The PDK used here is ASAP7 with modified .lib files: the timing, capacitance and power values were changed, while the .lef, .gds and wire RC files are unchanged. All results below are for the modified .lib, and differ from what the original PDK gives.

<file path="config.mk">
export PLATFORM = asap7
export DESIGN_NAME = rr_mux_n_to_1
export DESIGN_NICKNAME = d
export VERILOG_FILES = /design/src/rtl/rr_mux_n_to_1.sv
export SDC_FILE = /design/constraint.sdc
export NUM_CORES = 1
export LEC_CHECK = 0
export BUFFER_PORTS_ARGS = -buffer_cell BUFx2_ASAP7_75t_R
export CAP_MARGIN = 20
export CELL_PAD_IN_SITES_DETAIL_PLACEMENT = 1
export CELL_PAD_IN_SITES_GLOBAL_PLACEMENT = 2
export CORE_MARGIN = 2
export CORE_UTILIZATION = 27
export CORNER = WC
export CTS_CLUSTER_DIAMETER = 10
export CTS_CLUSTER_SIZE = 12
export DETAILED_ROUTE_END_ITERATION = 8
export PLACE_DENSITY_LB_ADDON = 0.15
export SYNTH_ARGS = -nofsm -noshare
export SYNTH_HDL_FRONTEND = slang
export SYNTH_SLANG_ARGS = --single-unit
export WC_NLDM_LIB_FILES = /design/modified/asap7sc7p5t_AO_RVT_SS_nldm_211120.lib /design/modified/asap7sc7p5t_INVBUF_RVT_SS_nldm_220122.lib /design/modified/asap7sc7p5t_OA_RVT_SS_nldm_211120.lib /design/modified/asap7sc7p5t_SIMPLE_RVT_SS_nldm_211120.lib /design/modified/asap7sc7p5t_SEQ_RVT_SS_nldm_220123.lib
</file>
<file path="constraint.sdc">
# times in ps, capacitances in fF
create_clock -name clock -period 540 [get_ports clock]
set_input_delay 54 -clock clock [delete_from_list [all_inputs] [get_ports clock]]
set_output_delay 54 -clock clock [all_outputs]
set_load 1 [all_outputs]
</file>
<file path="src/rtl/rr_mux_n_to_1.sv">
// rr_mux_n_to_1
//   Round-robin N-to-1 merge of independent valid/ready channels into one
//   registered output stream. Each output word carries the index of its source
//   channel on out_sel, so a downstream 1-to-N demultiplexer can use it
//   directly as its select.
//
// Handshake: a word moves across an interface on a rising clock edge where
//   valid and ready are both 1. A producer may drop or change valid at any time
//   while ready is 0; nothing is consumed unless ready was 1 at that edge.
//
// Ports
//   clock      rising-edge clock
//   reset_     asynchronous active-low reset
//   in_valid   [N]    channel i presents a word
//   in_data    [N*W]  channel i word at bits [i*W +: W]
//   in_ready   [N]    channel i word is accepted at this edge (one-hot or 0)
//   out_valid         output register holds a word
//   out_data   [W]    held word
//   out_sel    [IDW]  index of the channel that supplied out_data
//   out_ready         consumer takes the held word at this edge
//   dbg_state         output register state (0 = EMPTY, 1 = FULL)
module rr_mux_n_to_1 #(
  parameter int N   = 4,
  parameter int W   = 8,
  parameter int IDW = 2
) (
  input  logic             clock,
  input  logic             reset_,
  input  logic [N-1:0]     in_valid,
  input  logic [N*W-1:0]   in_data,
  output logic [N-1:0]     in_ready,
  output logic             out_valid,
  output logic [W-1:0]     out_data,
  output logic [IDW-1:0]   out_sel,
  input  logic             out_ready,
  output logic             dbg_state
);

  typedef enum logic {
    S_EMPTY = 1'b0,
    S_FULL  = 1'b1
  } state_t;

  state_t         state;
  state_t         state_nxt;
  logic [IDW-1:0] last_q;
  logic           free;
  logic           grant_found;
  logic [IDW-1:0] grant_idx;
  logic [IDW:0]   cand;
  logic           accept;

  assign out_valid = (state == S_FULL);
  assign dbg_state = state;

  // The slot can take a new word if it is empty or is being drained this edge.
  assign free   = !out_valid || out_ready;
  assign accept = free && grant_found;

  // Search starts just after the last granted channel and wraps, so the most
  // recently served channel has the lowest priority.
  always_comb begin
    grant_found = 1'b0;
    grant_idx   = '0;
    cand        = '0;
    for (int k = 1; k <= N; k++) begin
      cand = {1'b0, last_q} + (IDW+1)'(k);
      if (cand >= (IDW+1)'(N)) begin
        cand = cand - (IDW+1)'(N);
      end
      if (!grant_found && in_valid[cand[IDW-1:0]]) begin
        grant_found = 1'b1;
        grant_idx   = cand[IDW-1:0];
      end
    end
  end

  always_comb begin
    in_ready = '0;
    if (accept) begin
      in_ready[grant_idx] = 1'b1;
    end
  end

  // Output register state
  always_ff @(posedge clock or negedge reset_) begin
    if (!reset_) begin
      state <= S_EMPTY;
    end else begin
      state <= state_nxt;
    end
  end

  always_comb begin
    state_nxt = state;
    if (accept) begin
      state_nxt = S_FULL;
    end else if (out_valid && out_ready) begin
      state_nxt = S_EMPTY;
    end
  end

  // Payload and pointer only move on accept; a drain leaves data/sel intact.
  always_ff @(posedge clock or negedge reset_) begin
    if (!reset_) begin
      out_data <= '0;
      out_sel  <= '0;
      last_q   <= IDW'(N - 1);
    end else if (accept) begin
      out_data <= in_data[grant_idx*W +: W];
      out_sel  <= grant_idx;
      last_q   <= grant_idx;
    end
  end

endmodule

</file>
<file path="asap7_excerpts/config.mk">
# Excerpt of asap7/config.mk
# The design's config.mk overrides what is set with ?=.
export DONT_USE_CELLS          = *x1p*_ASAP7* *xp*_ASAP7*
export DONT_USE_CELLS          += SDF* ICG*
export IO_PLACER_H             ?= M4
export IO_PLACER_V             ?= M5
export PLACE_DENSITY ?= 0.60
export MIN_ROUTING_LAYER       ?= M2
export MIN_CLK_ROUTING_LAYER   ?= M4
export MAX_ROUTING_LAYER       ?= M7
</file>
<file path="asap7_excerpts/tech.lef">
# Excerpt of asap7/lef/asap7_tech_1x_201209.lef
LAYER M2
  TYPE ROUTING ;
  DIRECTION HORIZONTAL ;
  WIDTH 0.018 ;
  PITCH 0.045 0.036 ;
END M2
LAYER M3
  TYPE ROUTING ;
  DIRECTION VERTICAL ;
  PITCH 0.036 ;
  WIDTH 0.018 ;
END M3
LAYER M4
  TYPE ROUTING ;
  DIRECTION HORIZONTAL ;
  PITCH 0.048 ;
  WIDTH 0.024 ;
END M4
LAYER M5
  TYPE ROUTING ;
  DIRECTION VERTICAL ;
  PITCH 0.048 ;
  WIDTH 0.024 ;
END M5
LAYER M6
  TYPE ROUTING ;
  DIRECTION HORIZONTAL ;
  PITCH 0.064 ;
  WIDTH 0.032 ;
END M6
LAYER M7
  TYPE ROUTING ;
  DIRECTION VERTICAL ;
  PITCH 0.064 ;
  WIDTH 0.032 ;
  TYPE ROUTING ;
  DIRECTION VERTICAL ;
END M7
# Excerpt of asap7/lef/asap7sc7p5t_28_R_1x_220121a.lef
SITE asap7sc7p5t
  CLASS CORE ;
  SIZE 0.054 BY 0.270 ;
END asap7sc7p5t
</file>
<file path="asap7_excerpts/setRC.tcl">
# Excerpt of asap7/setRC.tcl
# kohm/um and fF/um, for estimates until the routed wires are extracted.
set_layer_rc -layer M2 -resistance 4.62311E-02 -capacitance 1.84542E-01
set_layer_rc -layer M3 -resistance 3.63251E-02 -capacitance 1.53955E-01
set_layer_rc -layer M4 -resistance 2.03083E-02 -capacitance 1.89434E-01
set_layer_rc -layer M5 -resistance 1.93005E-02 -capacitance 1.71593E-01
set_layer_rc -layer M6 -resistance 1.18619E-02 -capacitance 1.76146E-01
set_layer_rc -layer M7 -resistance 1.25311E-02 -capacitance 1.47030E-01
set_wire_rc -signal -resistance 3.23151E-02 -capacitance 1.73323E-01
set_wire_rc -clock -resistance 5.13971E-02 -capacitance 1.44549E-01
</file>
<file path="asap7_excerpts/modified/cells.lib">
/* Modified .lib (not the original ASAP7 values) */
/* Excerpt of the modified library that the flow read. Cells: for some kinds of gate, the type with
   the most instances after synthesis of the first run. Some cells of the worst setup path after
   layout of the first run are included. Delay tables are given for some arcs of that path, cut to
   the rows and columns near its slews and loads. Further tables are examples, with their first few
   index points only. All files have the units and conditions of the first. Other cells, attributes
   and tables are omitted. */
/* /design/modified/asap7sc7p5t_AO_RVT_SS_nldm_211120.lib (modified) */
library (asap7sc7p5t_AO_RVT_SS_nldm_211120) {
  delay_model : table_lookup;
  capacitive_load_unit (1,ff);
  leakage_power_unit : "1pW";
  time_unit : "1ps";
  voltage_unit : "1V";
  nom_voltage : 0.63;
  lu_table_template (delay_template_7x7_x1) {
    variable_1 : input_net_transition;
    variable_2 : total_output_net_capacitance;
  }
  power_lut_template (power_template_7x7_x1) {
    variable_1 : input_transition_time;
    variable_2 : total_output_net_capacitance;
  }
  cell (AO21x1_ASAP7_75t_R) {
    area : 0.08748;
    leakage_power () {
      value : 1420.06;
    }
    pin (Y) {
      direction : output;
      function : "(A1 * A2) + (B)";
      timing () {
        related_pin : "A1";
        timing_sense : positive_unate;
        timing_type : combinational;
        cell_rise (delay_template_7x7_x1) {
          index_1 ("5, 10");
          index_2 ("0.72, 1.44");
          values ( \
            "18.3978, 22.3127", \
            "19.3393, 23.2565" \
          );
        }
      }
      internal_power () {
        related_pin : "B";
        when : "(!A1 * !A2)";
        rise_power (power_template_7x7_x1) {
          index_1 ("5, 10, 20");
          index_2 ("0.72, 1.44");
          values ( \
            "0.0677053, 0.0699263", \
            "0.0657441, 0.0680511", \
            "0.0621382, 0.0641794" \
          );
        }
      }
    }
    pin (A1) {
      direction : input;
      capacitance : 0.540231;
    }
    pin (A2) {
      direction : input;
      capacitance : 0.554665;
    }
    pin (B) {
      direction : input;
      capacitance : 0.555598;
    }
  }
}
/* /design/modified/asap7sc7p5t_INVBUF_RVT_SS_nldm_220122.lib (modified) */
library (asap7sc7p5t_INVBUF_RVT_SS_nldm_211120) {
  lu_table_template (delay_template_7x7_x1) {
    variable_1 : input_net_transition;
    variable_2 : total_output_net_capacitance;
  }
  cell (BUFx2_ASAP7_75t_R) {
    area : 0.0729;
    leakage_power () {
      value : 3451.2;
    }
    pin (Y) {
      direction : output;
      function : "A";
      timing () {
        related_pin : "A";
        timing_sense : positive_unate;
        timing_type : combinational;
        cell_fall (delay_template_7x7_x1) {
          index_1 ("5, 10, 20");
          index_2 ("1.44, 2.88");
          values ( \
            "35.4435, 41.3917", \
            "37.558, 43.4872", \
            "42.1868, 48.137" \
          );
        }
      }
    }
    pin (A) {
      direction : input;
      capacitance : 0.562215;
    }
  }
  cell (INVx1_ASAP7_75t_R) {
    area : 0.04374;
    leakage_power () {
      value : 685.943;
    }
    pin (Y) {
      direction : output;
      function : "!A";
      timing () {
        related_pin : "A";
        timing_sense : negative_unate;
        timing_type : combinational;
        cell_rise (delay_template_7x7_x1) {
          index_1 ("5, 10");
          index_2 ("0.72, 1.44");
          values ( \
            "7.84946, 11.5524", \
            "9.24735, 12.9758" \
          );
        }
      }
    }
    pin (A) {
      direction : input;
      capacitance : 0.787122;
    }
  }
}
/* /design/modified/asap7sc7p5t_OA_RVT_SS_nldm_211120.lib (modified) */
library (asap7sc7p5t_OA_RVT_SS_nldm_211120) {
  lu_table_template (delay_template_7x7_x1) {
    variable_1 : input_net_transition;
    variable_2 : total_output_net_capacitance;
  }
  cell (OA21x2_ASAP7_75t_R) {
    area : 0.10206;
    leakage_power () {
      value : 3743.52;
    }
    pin (Y) {
      direction : output;
      function : "(A1 * B) + (A2 * B)";
    }
    pin (A1) {
      direction : input;
      capacitance : 0.677167;
    }
    pin (A2) {
      direction : input;
      capacitance : 0.71666;
    }
    pin (B) {
      direction : input;
      capacitance : 0.701723;
    }
  }
  cell (OAI21x1_ASAP7_75t_R) {
    area : 0.11664;
    pin (Y) {
      direction : output;
      function : "(!A1 * !A2) + (!B)";
      timing () {
        related_pin : "A1";
        timing_sense : negative_unate;
        timing_type : combinational;
        cell_rise (delay_template_7x7_x1) {
          index_1 ("20, 40, 80, 160");
          index_2 ("5.76, 11.52, 23.04");
          values ( \
            "47.6614, 81.2377, 148.275", \
            "53.4127, 87.0502, 154.03", \
            "65.6862, 99.0067, 165.987", \
            "85.5797, 123.471, 190.193" \
          );
        }
      }
    }
    pin (A1) {
      direction : input;
      capacitance : 1.35728;
    }
    pin (A2) {
      direction : input;
      capacitance : 1.15416;
    }
    pin (B) {
      direction : input;
      capacitance : 1.54118;
    }
  }
}
/* /design/modified/asap7sc7p5t_SIMPLE_RVT_SS_nldm_211120.lib (modified) */
library (asap7sc7p5t_SIMPLE_RVT_SS_nldm_211120) {
  lu_table_template (delay_template_7x7_x1) {
    variable_1 : input_net_transition;
    variable_2 : total_output_net_capacitance;
  }
  power_lut_template (power_template_7x7_x1) {
    variable_1 : input_transition_time;
    variable_2 : total_output_net_capacitance;
  }
  cell (AND2x2_ASAP7_75t_R) {
    area : 0.08748;
    leakage_power () {
      value : 2258.46;
    }
    pin (Y) {
      direction : output;
      function : "(A * B)";
      timing () {
        related_pin : "B";
        timing_sense : positive_unate;
        timing_type : combinational;
        cell_fall (delay_template_7x7_x1) {
          index_1 ("20, 40, 80");
          index_2 ("1.44, 2.88, 5.76");
          values ( \
            "34.3828, 39.1776, 47.3155", \
            "41.728, 46.435, 54.4805", \
            "53.0922, 58.2315, 66.6055" \
          );
        }
      }
      internal_power () {
        related_pin : "B";
        rise_power (power_template_7x7_x1) {
          index_1 ("5, 10");
          index_2 ("1.44, 2.88");
          values ( \
            "0.0819203, 0.0854898", \
            "0.0809185, 0.0842514" \
          );
        }
      }
    }
    pin (A) {
      direction : input;
      capacitance : 0.443021;
    }
    pin (B) {
      direction : input;
      capacitance : 0.485484;
    }
  }
  cell (NAND2x1_ASAP7_75t_R) {
    area : 0.08748;
    leakage_power () {
      value : 1081.09;
    }
    pin (Y) {
      direction : output;
      function : "(!A) + (!B)";
      timing () {
        related_pin : "A";
        timing_sense : negative_unate;
        timing_type : combinational;
        cell_rise (delay_template_7x7_x1) {
          index_1 ("5, 10");
          index_2 ("0.72, 1.44");
          values ( \
            "14.1904, 18.69", \
            "15.7491, 20.2874" \
          );
        }
      }
    }
    pin (A) {
      direction : input;
      capacitance : 1.14687;
    }
    pin (B) {
      direction : input;
      capacitance : 1.14631;
    }
  }
  cell (NOR2x2_ASAP7_75t_R) {
    area : 0.1458;
    leakage_power () {
      value : 3327.22;
    }
    pin (Y) {
      direction : output;
      function : "(!A * !B)";
      timing () {
        related_pin : "A";
        timing_sense : negative_unate;
        timing_type : combinational;
        cell_fall (delay_template_7x7_x1) {
          index_1 ("40, 80, 160");
          index_2 ("1.44, 2.88, 5.76");
          values ( \
            "29.5895, 35.5534, 45.1905", \
            "40.7526, 48.7504, 61.8194", \
            "56.6472, 67.4988, 86.0477" \
          );
        }
      }
    }
    pin (A) {
      direction : input;
      capacitance : 1.93684;
    }
    pin (B) {
      direction : input;
      capacitance : 2.06213;
    }
  }
  cell (OR4x1_ASAP7_75t_R) {
    area : 0.10206;
    leakage_power () {
      value : 919.326;
    }
    pin (Y) {
      direction : output;
      function : "(A) + (B) + (C) + (D)";
      timing () {
        related_pin : "A";
        timing_sense : positive_unate;
        timing_type : combinational;
        cell_rise (delay_template_7x7_x1) {
          index_1 ("5, 10, 20");
          index_2 ("0.72, 1.44");
          values ( \
            "18.5599, 23.2581", \
            "20.3641, 25.0632", \
            "23.7683, 28.4772" \
          );
        }
      }
    }
    pin (A) {
      direction : input;
      capacitance : 0.775583;
    }
    pin (B) {
      direction : input;
      capacitance : 0.713832;
    }
    pin (C) {
      direction : input;
      capacitance : 0.708194;
    }
    pin (D) {
      direction : input;
      capacitance : 0.734924;
    }
  }
  cell (TIEHIx1_ASAP7_75t_R) {
    area : 0.04374;
    leakage_power () {
      value : 1.8282;
    }
    pin (H) {
      direction : output;
      function : "1";
    }
  }
}
/* /design/modified/asap7sc7p5t_SEQ_RVT_SS_nldm_220123.lib (modified) */
library (asap7sc7p5t_SEQ_RVT_SS_nldm_220123) {
  lu_table_template (delay_template_7x7) {
    variable_1 : input_net_transition;
    variable_2 : total_output_net_capacitance;
  }
  power_lut_template (passive_power_template_7x1) {
    variable_1 : input_transition_time;
  }
  cell (DFFASRHQNx1_ASAP7_75t_R) {
    area : 0.37908;
    leakage_power () {
      value : 6807.46;
    }
    pin (QN) {
      direction : output;
      function : "IQN";
      timing () {
        related_pin : "CLK";
        timing_sense : non_unate;
        timing_type : rising_edge;
        cell_fall (delay_template_7x7) {
          index_1 ("40, 80");
          index_2 ("1.44, 2.88, 5.76");
          values ( \
            "111.326, 126.818, 149.197", \
            "123.373, 138.866, 161.268" \
          );
        }
      }
    }
    pin (CLK) {
      direction : input;
      capacitance : 0.525118;
      internal_power () {
        when : "(!D * !RESETN * !SETN * !QN)";
        rise_power (passive_power_template_7x1) {
          index_1 ("5, 10");
          values ( \
            "0.201655, 0.200161" \
          );
        }
      }
    }
    pin (D) {
      direction : input;
      capacitance : 0.638651;
    }
    pin (RESETN) {
      direction : input;
      capacitance : 0.85187;
    }
    pin (SETN) {
      direction : input;
      capacitance : 1.24196;
    }
    ff (IQN,IQNN) {
      clear : "!SETN";
      clocked_on : "CLK";
      next_state : "!D";
      preset : "!RESETN";
    }
  }
}
</file>
The following results are with the modified .lib, not the original.
Word level (Yosys, flattened, before mapping)
Index checks and enable logic that the tools add are counted.
W data, S select, Z words.
- $add $sub $neg: 8
- order comparisons: 10
- shifts and indexed selects: 1
- muxes and demuxes: 25
- reduce and logical (&&, ||, !) cells: 12
- operator list (kind ; number):
    $shiftx A32 B6 Y8 ; 1
    $mux W2 ; 8
    $lt A2 B3 Y1 const B ; 5
    $ge A3 B3 Y1 const B ; 4
    $mux W1 ; 11
    $bmux W1 S2 ; 4
    $sub A2 B1 Y2 const B ; 4
    $add A2 B2 Y3 const B ; 2
    $logic_and A1 B1 Y1 ; 6
    $logic_not A1 Y1 ; 4
    $mux W4 ; 1
    $add A2 B1 Y3 const B ; 1
    $add A2 B3 Y3 const B ; 1
    $demux W1 S2 ; 1
    $ge A2 B1 Y1 const B ; 1
    $reduce_bool A2 Y1 ; 1
    $logic_or A1 B1 Y1 ; 1
- flip-flop bits (word level): 13
- bits of input ports: 39
- output and inout bits: 16
- logic and storage cells: 60

Depth between registers and ports, before layout
Gate-level depths: netlist of the first run.
- depth after elaboration: 20
- depth in mapped cells: 7
- gate-level depth less buffers: 6

Least setup slack after synthesis of the first run
OpenSTA, ideal clock, no wires.
- kind: register to output
- start: register last_q[0]
- end: output port in_ready[1]
- data arrival time: 354.1 ps
- required time: 486.0 ps
- path slack: 131.9 ps
- stages on the path, launching flop included: 6
- path buffers: 1
- cell sequence: DFFASRHQNx1 -> NAND2x1 -> OA211x2 -> OAI21x1 -> BUFx2 -> AND3x1
- word-level cells in the longest chain between the ends: 20
- ends and longest elaborated chain (what ; line ; RTL):
    start, declared ; 46 ; logic [IDW-1:0] last_q;
    start signal, assigned ; 108 ; last_q <= IDW'(N - 1);
    start signal, assigned ; 112 ; last_q <= grant_idx;
    $add A2 B1 Y3 ; 67 ; cand = {1'b0, last_q} + (IDW+1)'(k);
    $ge A3 B3 Y1 / $sub A2 B1 Y2 (equally long branches) ; 68, 69 ;
    $mux W2 ; 68 ; if (cand >= (IDW+1)'(N)) begin
    $bmux W1 S2 ; 71 ; if (!grant_found && in_valid[cand[IDW-1:0]]) begin
    $mux W1 (not written as such) ; 71 ;
    $mux W1 ; 71 ;
    $logic_not A1 Y1 ; 71 ;
    $logic_and A1 B1 Y1 ; 71 ;
    [... 4 more ...] ; - ;
    $logic_not A1 Y1 ; 71 ;
    $logic_and A1 B1 Y1 ; 71 ;
    $mux W2 ; 71 ;
    $lt A2 B3 Y1 (not written as such) / $ge A2 B1 Y1 (equally long branches) ; 81 ; in_ready[grant_idx] = 1'b1;
    $logic_and A1 B1 Y1 (not written as such) ; 81 ;
    $mux W1 (not written as such) ; 81 ;
    $demux W1 S2 ; 81 ;
    $mux W4 (*) ; 80 ; if (accept) begin
    end, declared ; 31 ; output logic [N-1:0] in_ready,
Every way passes the cells marked *; elsewhere a longest branch is shown, timed or not. The select of a mux whose other input is x is not followed.

Worst setup path in the final report of the first run
- start: register state (netlist: dbg_state)
- end: output port in_ready[3]
- word-level cells in the longest chain between the ends: 4
- ends and longest elaborated chain (what ; line ; RTL):
    start, declared ; 44 ; state_t state;
    start signal, assigned ; 90 ; state <= state_nxt;
    $logic_not A1 Y1 ; 57 ; assign free = !out_valid || out_ready;
    $logic_or A1 B1 Y1 ; 57 ;
    $logic_and A1 B1 Y1 ; 58 ; assign accept = free && grant_found;
    $mux W4 ; 80 ;
Every way passes these cells.

The excerpt's cells in the synthesized netlist of the first run
- cells by type (library cell ; number ; area of all instances (µm²)):
    AND2x2 ; 28 ; 2.449
    INVx1 ; 16 ; 0.700
    DFFASRHQNx1 ; 13 ; 4.928
    AO21x1 ; 13 ; 1.137
    OA21x2 ; 11 ; 1.123
    BUFx2 ; 3 ; 0.219
    OAI21x1 ; 2 ; 0.233
    NOR2x2 ; 1 ; 0.146
    OR4x1 ; 1 ; 0.102
    NAND2x1 ; 1 ; 0.087
    TIEHIx1 ; 1 ; 0.044
    other types (9) ; 18 ; 2.333
    all cells ; 108 ; 13.501

Cell delays on the worst setup path of the routed design of the first run
Extracted parasitics: loads include the wires, and delays are computed at the effective capacitance, not at the whole load.
- kind: register to output
- launch clock arrival: 83.0 ps
- arc by arc (library cell ; timing arc ; transitions ; wire delay to the input (ps) ; input slew (ps) ; fanout ; output load (fF) ; cell delay (ps) ; arrival at the output (ps)):
    DFFASRHQNx1 ; CLK -> QN ; rise -> fall ; 0.0 ; 54.6 ; 3 ; 3.06 ; 132.5 ; 215.5
    OAI21x1 ; A1 -> Y ; fall -> rise ; 0.2 ; 67.8 ; 13 ; 10.05 ; 86.1 ; 301.8
    NOR2x2 ; A -> Y ; rise -> fall ; 1.0 ; 148.2 ; 3 ; 1.94 ; 57.9 ; 360.7
    AND2x2 ; B -> Y ; fall -> fall ; 0.2 ; 56.6 ; 1 ; 0.70 ; 43.9 ; 404.8
    BUFx2 ; A -> Y ; fall -> fall ; 0.1 ; 13.2 ; 1 ; 1.39 ; 38.8 ; 443.7
- data arrival time: 443.8 ps
- required time: 486.0 ps
- path slack: 42.2 ps

The following results are with the modified .lib, not the original.
==> run_results.csv, run 1 <==
group,metric,value,unit
outcome,status,"complete, no violations",
floorplan,coreArea,47.0,um^2
clock_network,htreeDepth,1,
logic_synthesis,synth_top_area_share,36.5,%
cells_and_area,fin_cells,232,
clock_network,clock_sinks,13,
placement,dp_hpwl,342,um
logic_synthesis,ys_seq_elements,13,
grt,overflow,0,
power_and_ir_drop,combPwrFrac,51.5,%
critical_path,reg2regPathDepth,7,
logic_synthesis,synth_comb_area_leader,"compound AO/OA/AOI/OAI gates",
critical_path,critical_path.max_fanout,13,
power_and_ir_drop,p_clk_share,13.5,%
logic_synthesis,synth-xor-area-share,0,%
cells_and_area,num_antenna_cells,0,
clock_network,clk-insertion-delay-late,83,ps
critical_path,max_stage_delay,133,ps
placement,placed_cells,219,
cells_and_area,n_fill_cell,337,
timing,setup_viol,0,
power_and_ir_drop,powerDensity,4400,mW/mm^2
timing,fin_hold_ws,8.80,ps
cells_and_area,fin_area,19.9,um^2
logic_synthesis,synth_compound_gate_area_share,32.1,%
timing,hold_viol_final,0,
detailed_routing,avgRoutedWirePerCell,1.78,um
timing,final.setup.tns,0,ps
critical_path,cp-end-kind,"output port",
clock_network,path_clk_slew,55,ps
power_and_ir_drop,p_seq_share,34.9,%
timing,fmaxAchievable,2010,MHz
critical_path,cp.arrival,444,ps
floorplan,die_h,11.1,um
cells_and_area,fin_util,42.4,%
critical_path,path_cells,"OAI21x1, NOR2x2, AND2x2, BUFx2",
critical_path,crit_buf_inv,1,
timing,tightestPinTransition,148,ps
critical_path,crit_required,486,ps
timing,skew,7.12,ps
critical_path,timing.rr.end,"out_data[4]",
logic_synthesis,yosysWarnings,1,
timing,post-route-period-util,92.2,%
critical_path,crit_family,"flip-flops",
floorplan,rows,25,
logic_synthesis,synthAdderAreaFrac,0,%
detailed_routing,drc_errors,0,
detailed_routing,avgViaCountPerCell,5.39,
logic_synthesis,synth_area,13.5,um^2
detailed_routing,num_vias,1250,
power_and_ir_drop,p_sw,36.5,uW
logic_synthesis,yosysSeqAreaShare,36.5,%
cells_and_area,layout_commonest_cell,"BUFx2",
detailed_routing,ant_nets,0,
logic_synthesis,synth_cells,108,
worst_hold_path,hp-class,"input pin to async pin",
detailed_routing,drt_wl_total,414,um
grt,grt_use_total,4.19,%
placement,gp_congestion,0.510,
grt,grt_pass1_vias,1269,
placement,io_buffers,54,
critical_path,slowest_stage,"DFFASRHQNx1",
clock_network,cts_made_buffers,3,
cells_and_area,area_delta_synth_final,47.6,%
timing,rsz0062_at_grt,"false",
clock_network,cts_max_path_buffers,2,
power_and_ir_drop,max-vdd-ir-drop,0.747,mV
power_and_ir_drop,p_leak,0.293,uW
power_and_ir_drop,p_sw_share,41.6,%
logic_synthesis,yosysTopAreaCell,"DFFASRHQNx1",
critical_path,start_kind,"flop",
logic_synthesis,synth.area.top_cells,"DFFASRHQNx1 37%, AND2x2 18%, AO221x1 8.6%",
detailed_routing,drt_iter0_markers,37,
grt,grt_max_degree,20,
timing,maxSlewHeadroom,53.7,%
timing,fin_crit,498,ps
timing,final-max-slew-violation-count,0,
clock_network,cts-root-buf,"BUFx2",
logic_synthesis,postSynthAreaPerCell,0.125,um^2
critical_path,reg2reg_from,"last_q[0]",
clock_network,cts_tree,"done",
critical_path,timing_worst_setup_path_type,"flop to output port",
job,drv_cap,0,
cells_and_area,fin_nets,222,
floorplan,die-area,123,um^2
grt,grt_pass1_wl,656,um
floorplan,die_w,11.1,um
cells_and_area,layout_common_cells,"66 x BUFx2, 28 x AND2x2, 16 x INVx1",
detailed_routing,dr.pass1.iters,2,
power_and_ir_drop,p_int,50.9,uW
logic_synthesis,synth_cell_types,20,
floorplan,initial_core_util,28.7,%
floorplan,ios,55,
logic_synthesis,synth-simple-area-share,22.6,%
placement,place_area,19.0,um^2
cells_and_area,drive_gt1_share,59.9,%
critical_path,ff2ff_setup_slack,66,ps
metrics by stage:
step	setup slack [ps]	power (uW)
2_1_floorplan	132	62.1
4_1_cts	7.21	87.6
6_report	42.2	87.6
3_5_place_dp	64.5	74.8
3_3_place_gp	68.4	74.4
5_1_grt	23.1	92.9
registers in the layout, indices dropped and copies added (netlist names):
register,count
last_q,2
out_sel,2
dbg_state,1
out_data,8
cells by family (layout without fill, tap and decap cells):
logic type / count (synthesis) / after routing
and+or+nand+nor: 34 / 34
AOI/OAI and AO/OA: 39 / 39
DFF: 13 / 13
other: 1 / 13
buffers and inverters: 21 / 83
how the worst max path moves through the flow:
stage / cells past startpoint / end / start
global placement: 6 / in_ready[3] / in_valid[3]
detailed placement: 6 / in_ready[3] / in_valid[3]
finish: 4 / in_ready[3] / dbg_state
global route: 4 / in_ready[3] / dbg_state
CTS: 5 / in_ready[0] / last_q[0]
floorplan: 5 / in_ready[1] / last_q[0]
worst register-to-register path: stages (launching register included):
cell and delay [ps]:
DFFASRHQNx1 136, BUFx3 58, AOI221x1 29, OA21x2 55, BUFx2 74, AND2x2 45, OA21x2 28, AO221x1 22
layout make-up:
class / count / area, um^2 / share of cell area (%)
Tie cell: 13 / 0.569 / 2.85
Inverter: 16 / 0.700 / 3.51
Multi-Input combinational cell: 73 / 7.38 / 37.0
Timing Repair Buffer: 63 / 4.61 / 23.1
Tap cell: 50 / 1.46 / 7.32
Clock buffer: 4 / 0.292 / 1.46
Sequential cell: 13 / 4.93 / 24.7
Yosys cell counts:
cell type	n
NAND2x1	1
NOR2x2	1
TIEHIx1	1
AOI221x1	1
AND2x2	28
AO221x1	8
INVx1	16
OR4x1	1
BUFx6f	1
AND3x1	2
OA211x2	1
OR2x2	1
BUFx2	3
BUFx3	1
OAI21x1	2
AO21x1	13
AO32x1	1
DFFASRHQNx1	13
AOI21x1	2
OA21x2	11
power groups by stage:
stage | registers, uW | clock network (uW) | logic [uW]
floorplan | 30.9 | 0 | 31.2
global placement | 31.3 | 0 | 43.1
detailed placement | 31.4 | 0 | 43.4
CTS | 30.8 | 12.2 | 44.6
global route | 31.1 | 13.0 | 48.9
finish | 30.6 | 11.9 | 45.2
per-layer routing:
layer,global-route usage (%),routed length [um]
M3,7.82,185
M4,2.12,44
M7,0,0
M2,7.90,142
M5,2.82,42
M6,0,0
repair_timing:
item / CTS / global route
endpoints found under the setup margin: 3 / 1
endpoints found under the hold margin: 12 / 0
pin swaps: 2 / 1
hold buffers: 2 / 0
setup buffers: 3 / 4
cloned: 0 / 0
resized for setup: 0 / 0
(Power assumes the default switching activity.)
==> run 2: changes to the inputs <==
--- a/config.mk
+++ b/config.mk
@@ -5,16 +5,19 @@
 export SDC_FILE = /design/constraint.sdc
 export NUM_CORES = 1
 export LEC_CHECK = 0
+export ABC_AREA = 1
 export BUFFER_PORTS_ARGS = -buffer_cell BUFx2_ASAP7_75t_R
 export CAP_MARGIN = 20
 export CELL_PAD_IN_SITES_DETAIL_PLACEMENT = 1
 export CELL_PAD_IN_SITES_GLOBAL_PLACEMENT = 2
 export CORE_MARGIN = 2
-export CORE_UTILIZATION = 27
+export CORE_UTILIZATION = 31
 export CORNER = WC
+export CTS_BUF_LIST = BUFx2_ASAP7_75t_R
 export CTS_CLUSTER_DIAMETER = 10
 export CTS_CLUSTER_SIZE = 12
 export DETAILED_ROUTE_END_ITERATION = 8
+export GPL_TIMING_DRIVEN = 0
 export PLACE_DENSITY_LB_ADDON = 0.15
 export SYNTH_ARGS = -nofsm -noshare
 export SYNTH_HDL_FRONTEND = slang
The following results are with the modified .lib, not the original.
==> run 2 against run 1 <==
Against the previous run: maximum frequency shrank 22%; via count up 43%; critical path depth rose by 7; hold slack better by 0.25 ps; global-route usage rose by 0.41 points; wire length increased by 36%; utilization rose by 5.8 points; final cell count rose by 47%; synthesized cell count increased by 73%; die area rose by 22%; critical endpoint is now in_ready[0]; the run now ends with negative setup slack unresolved.
==> run_results.csv, run 2 <==
group,metric,value,unit
outcome,status,"finished with violations",
outcome,violations,"negative setup slack",
timing,fin_crit,637,ps
critical_path,reg2regPathDepth,14,
critical_path,timing_worst_setup_path_type,"flop to output port",
worst_hold_path,hold_depth,5,
logic_synthesis,ys_seq_elements,13,
timing,skew,5.91,ps
timing,maxSlewHeadroom,55.7,%
floorplan,coreArea,63.8,um^2
clock_network,clk-insertion-delay-late,84,ps
cells_and_area,fin_util,48.2,%
clock_network,path_clk_slew,53,ps
timing,fmaxAchievable,1570,MHz
logic_synthesis,yosysTopAreaCell,"DFFASRHQNx1",
timing,final-max-slew-violation-count,0,
floorplan,die_w,12.2,um
detailed_routing,num_vias,1783,
cells_and_area,top_regs,"out_data: 8 flops, last_q: 2 flops, out_sel: 2 flops",
grt,grt_pass1_vias,1768,
placement,io_buffers,54,
placement,dp_hpwl,455,um
critical_path,cp.arrival,583,ps
grt,grt_pass1_wl,885,um
logic_synthesis,synth.area.top_cells,"DFFASRHQNx1 23%, AOI21x1 21%, NAND2x1 12%",
floorplan,rows,29,
detailed_routing,wl_m3,232,um
logic_synthesis,synth_cells,187,
critical_path,critical_path.max_fanout,4,
grt,overflow,0,
logic_synthesis,yosysWarnings,1,
detailed_routing,avgViaCountPerCell,5.21,
timing,rsz0062_at_grt,"true",
job,drv_cap,0,
clock_network,clock_sinks,13,
clock_network,htreeDepth,1,
timing,tightestPinTransition,142,ps
cells_and_area,fin_cells,342,
clock_network,cts_tree,"done",
logic_synthesis,async_flop_share,100,%
detailed_routing,drc_errors,0,
floorplan,die_h,12.2,um
timing,post-route-period-util,118,%
cells_and_area,drive_gt1_share,44.4,%
floorplan,die-area,150,um^2
logic_synthesis,ys.flop_type,"DFFASRHQNx1",
worst_hold_path,hp-class,"input pin to flop",
grt,grt_use_total,4.60,%
detailed_routing,m4_length,57,um
cells_and_area,regMostFlops,"out_data",
logic_synthesis,yosys-top-cells-count,"42 x INVx1, 37 x AOI21x1, 28 x NAND2x1",
cells_and_area,largest_reg_flops,8,
grt,grt_max_degree,14,
logic_synthesis,yosysMostFrequentCell,"INVx1",
cells_and_area,layout_common_cells,"72 x BUFx2, 41 x INVx1, 37 x AOI21x1",
placement,gp_congestion,0.526,
logic_synthesis,synth_top_area_share,23.5,%
detailed_routing,drt-m2-wl,240,um
clock_network,cts_made_buffers,3,
timing,setup_ws,-96.9,ps
clock_network,cts_max_path_buffers,2,
logic_synthesis,yosysSeqAreaShare,23.5,%
logic_synthesis,synth_area,21.0,um^2
cells_and_area,fin_nets,324,
logic_synthesis,postSynthAreaPerCell,0.112,um^2
cells_and_area,num_antenna_cells,0,
floorplan,initial_core_util,32.9,%
detailed_routing,drt_wl_total,564,um
clock_network,cts-root-buf,"BUFx2",
timing,fin_hold_ws,9.05,ps
critical_path,cp-end-kind,"output port",
cells_and_area,area_delta_synth_final,46.6,%
detailed_routing,ant_nets,0,
detailed_routing,drt_iter0_markers,47,
detailed_routing,dr.pass1.iters,4,
logic_synthesis,synth_cell_types,21,
floorplan,ios,55,
timing,hold_viol_final,0,
placement,placed_cells,311,
detailed_routing,avgRoutedWirePerCell,1.65,um
critical_path,crit_required,486,ps
critical_path,start_kind,"flop",
timing,setup_viol,12,
cells_and_area,layout_commonest_cell,"BUFx2",
run 2: cell types whose count changed after synthesis, sizes merged, moves of 4 or more:
| cell | delta |
|---|---|
| BUF | +5 |
| OA21 | -9 |
| NOR2 | +5 |
| AOI22 | +4 |
| AND2 | -14 |
| AO221 | -8 |
| NAND2 | +34 |
| INV | +28 |
| AOI21 | +35 |
run 2: cell families (layout without fill, tap and decap cells):
kind of cell / count (synthesis) / after routing / share of synthesized area, %
and+or+nand+nor: 57 / 57 / 26.4
buffers and inverters: 54 / 139 / 15.4
DFF: 13 / 13 / 23.5
AOI/OAI and AO/OA: 61 / 61 / 33.8
other: 1 / 13 / 0.208
xor gates and xnor gates: 1 / 1 / 0.764
run 2: what timing repair did:
| action | in CTS | in global routing |
|---|---|---|
| gates resized for setup | 27 | 14 |
| pin swaps | 15 | 7 |
| setup buffers | 13 | 13 |
| hold buffers | 2 | 0 |
| endpoints found under the hold margin | 12 | 0 |
| endpoints found under the setup margin | 11 | 16 |
| gates cloned | 1 | 2 |
run 2: cell type report:
| type | count | area, um^2 |
|---|---|---|
| well taps | 58 | 1.69 |
| fillers | 528 | 33.1 |
| flip-flops and latches | 13 | 4.93 |
| multi-input cells | 119 | 13.1 |
| clock buffers | 4 | 0.292 |
| inverters | 44 | 2.00 |
| tie cells | 13 | 0.569 |
| repair buffers | 83 | 7.03 |
| plain buffers | 8 | 1.14 |
run 2: worst paths after layout:
kind,to,start,slack [ps]
min in group asynchronous,out_sel[0],reset_,10
setup reg to reg,out_data[1],last_q[0],-50
hold / removal,out_data[7],in_data[7],9
hold reg to reg,out_sel[1],out_sel[1],98
setup / recovery,in_ready[0],last_q[0],-97
max in group asynchronous,last_q[1],reset_,448
run 2: per-stage QoR:
step / setup WS, ps / TNS, ps / cell area (um^2)
floorplan: 18.0 / 0 / 21.5
global placement: -49.7 / -129 / 27.1
detailed placement: -50.0 / -128 / 27.1
CTS: -107 / -1051 / 29.8
global route: -126 / -1010 / 30.8
finish: -96.9 / -678 / 30.8
run 2: routing by layer:
metal	GRT usage [%]	vias up	share of wire, %
M7	0	-	0
M6	0	0	0
M5	1.88	2	6.0
M4	2.18	30	10
M3	8.24	78	41
M2	10.2	917	43
M1	-	756	-
run 2: worst max-delay path: stages, from the launching register on:
cell	delay, ps
DFFASRHQNx1	113
BUFx6f	57
BUFx6f	43
XNOR2x2	58
INVx2	16
AOI21x1	29
AND2x2	41
AOI21x1	16
BUFx6f	37
NOR2x2	22
AND2x2	33
BUFx3	31
Power of run 2 is not shown: default switching activity piles up to over one toggle a cycle in this logic, so the estimate is an artifact.
==> run 3: changes to the inputs <==
--- a/config.mk
+++ b/config.mk
@@ -19,6 +19,7 @@
 export DETAILED_ROUTE_END_ITERATION = 8
 export GPL_TIMING_DRIVEN = 0
 export PLACE_DENSITY_LB_ADDON = 0.15
+export SKIP_LAST_GASP = 1
 export SYNTH_ARGS = -nofsm -noshare
 export SYNTH_HDL_FRONTEND = slang
 export SYNTH_SLANG_ARGS = --single-unit
The following results are with the modified .lib, not the original.
==> run 3 against run 2 <==
Against the previous run: the flow still finishes with violations (negative setup slack); final cell count stayed put; wire length down 0.71%; hold slack is essentially flat; flip-flop and latch count stayed put; register-to-register slack worse by 24 ps; critical path type unchanged; critical endpoint is now in_ready[2].
==> run_results.csv, run 3 (synthesis gave the netlist of run 2 again) <==
group,metric,value,unit
outcome,status,"finished with violations",
outcome,violations,"negative setup slack",
cells_and_area,regMostFlops,"out_data",
detailed_routing,m4_length,52,um
floorplan,die-area,150,um^2
timing,skew,5.78,ps
detailed_routing,avgRoutedWirePerCell,1.64,um
critical_path,crit_buf_inv,5,
timing,rsz0062_at_grt,"true",
detailed_routing,dr.pass1.iters,4,
cells_and_area,largest_reg_flops,8,
timing,fmaxAchievable,1570,MHz
timing,setup_ws,-96.8,ps
placement,dp_hpwl,455,um
critical_path,crit_family,"buffers and inverters",
critical_path,crit_cells,11,
clock_network,cts_made_buffers,3,
clock_network,clk-insertion-delay-late,84,ps
critical_path,max_stage_delay,113,ps
grt,grt_pass1_vias,1768,
clock_network,htreeDepth,1,
detailed_routing,drt_iter0_markers,38,
clock_network,clock_sinks,13,
cells_and_area,top_regs,"out_data: 8 flops, last_q: 2 flops, out_sel: 2 flops",
grt,overflow,0,
grt,grt_pass1_wl,885,um
worst_hold_path,hold_depth,5,
detailed_routing,drc_errors,0,
critical_path,cpMostUsedCell,"BUFx6f",
cells_and_area,fin_nets,324,
floorplan,rows,29,
timing,hold_viol_final,0,
placement,place_area,27.1,um^2
timing,setup_viol,12,
critical_path,slowest_stage,"DFFASRHQNx1",
timing,maxSlewHeadroom,55.7,%
cells_and_area,num_antenna_cells,0,
grt,grtUsagem2,10.2,%
critical_path,reg2regPathDepth,14,
timing,tightestPinTransition,142,ps
grt,m3_usage,8.24,%
clock_network,path_clk_slew,53,ps
detailed_routing,avgViaCountPerCell,5.21,
timing,final-max-slew-violation-count,0,
detailed_routing,wl_m3,231,um
critical_path,reg2reg_from,"last_q[0]",
timing,post-route-period-util,118,%
job,drv_cap,0,
floorplan,coreArea,63.8,um^2
floorplan,die_w,12.2,um
grt,top_usage_layer,"M2",
grt,grt_max_degree,14,
critical_path,path_cells,"BUFx6f, BUFx6f, XNOR2x2, INVx2, AOI21x1, AND2x2, AOI21x1, BUFx6f, NOR2x2, NOR2x1, BUFx3",
worst_hold_path,min_to,"out_data[7]",
worst_hold_path,min_from,"in_data[7]",
detailed_routing,drt-m2-wl,241,um
detailed_routing,drt_wl_total,560,um
clock_network,cts_tree,"done",
critical_path,timing_worst_setup_path_type,"flop to output port",
cells_and_area,layout_common_cells,"71 x BUFx2, 41 x INVx1, 37 x AOI21x1",
cells_and_area,fin_cells,342,
critical_path,cp.arrival,583,ps
grt,grtUsagem4,2.18,%
detailed_routing,ant_nets,0,
clock_network,cts-root-buf,"BUFx2",
cells_and_area,drive_gt1_share,44.0,%
worst_hold_path,hp-class,"input pin to flop",
cells_and_area,layout_commonest_cell,"BUFx2",
critical_path,timing.rr.end,"out_data[1]",
critical_path,crit_required,486,ps
placement,io_buffers,54,
timing,fin_crit,637,ps
floorplan,initial_core_util,32.9,%
placement,gp_congestion,0.526,
floorplan,die_h,12.2,um
critical_path,cp-end-kind,"output port",
critical_path,critical_path.max_fanout,4,
floorplan,ios,55,
detailed_routing,num_vias,1781,
placement,placed_cells,311,
critical_path,ff2ff_setup_slack,-73,ps
clock_network,cts_max_path_buffers,2,
cells_and_area,area_delta_synth_final,46.1,%
cells_and_area,fin_area,30.7,um^2
timing,fin_hold_ws,9.09,ps
critical_path,start_kind,"flop",
grt,grt_use_total,4.60,%
-- run 3: layout make-up --
type	instances	area (um^2)
plain buffers	8	1.12
fillers	526	33.2
tie cells	13	0.569
multi-input cells	119	13.1
repair buffers	83	7.00
flip-flops and latches	13	4.93
inverters	44	2.00
well taps	58	1.69
clock buffers	4	0.292
-- run 3: tightest hold or removal path, cell delays in order --
cell     delay, ps
BUFx2           31
AOI21x1         10
AOI21x1          9
AOI21x1         13
NAND2x1         11
-- run 3: how the worst max path moves through the flow --
stage               from          end  slack (ps)
6_report       last_q[0]  in_ready[2]         -97
5_1_grt        last_q[0]  in_ready[2]        -127
4_1_cts        last_q[0]  in_ready[3]        -107
3_5_place_dp   last_q[0]  in_ready[3]         -50
3_3_place_gp   last_q[0]  in_ready[3]         -50
2_1_floorplan  last_q[0]  in_ready[3]          18
-- run 3: stage by stage --
step	setup slack, ps	setup TNS [ps]	util (%)
6_report	-96.8	-867	48.0
5_1_grt	-127	-1190	48.0
3_3_place_gp	-49.7	-129	42.5
3_5_place_dp	-50.0	-128	42.5
4_1_cts	-107	-1090	46.5
2_1_floorplan	18.0	0	-
-- run 3: what timing repair did --
item / CTS / global route
pin swaps: 15 / 7
gates cloned: 1 / 2
setup endpoints to repair: 11 / 16
hold buffers: 2 / 0
endpoints found under the hold margin: 12 / 0
setup buffers: 13 / 12
resized for setup: 24 / 13
-- run 3: routing by layer --
layer,share of wire (%),vias up
M7,0,-
M6,0,0
M5,6.1,2
M4,9.3,30
M3,41,68
M2,43,925
M1,-,756
Power of run 3 is left out for the same reason.
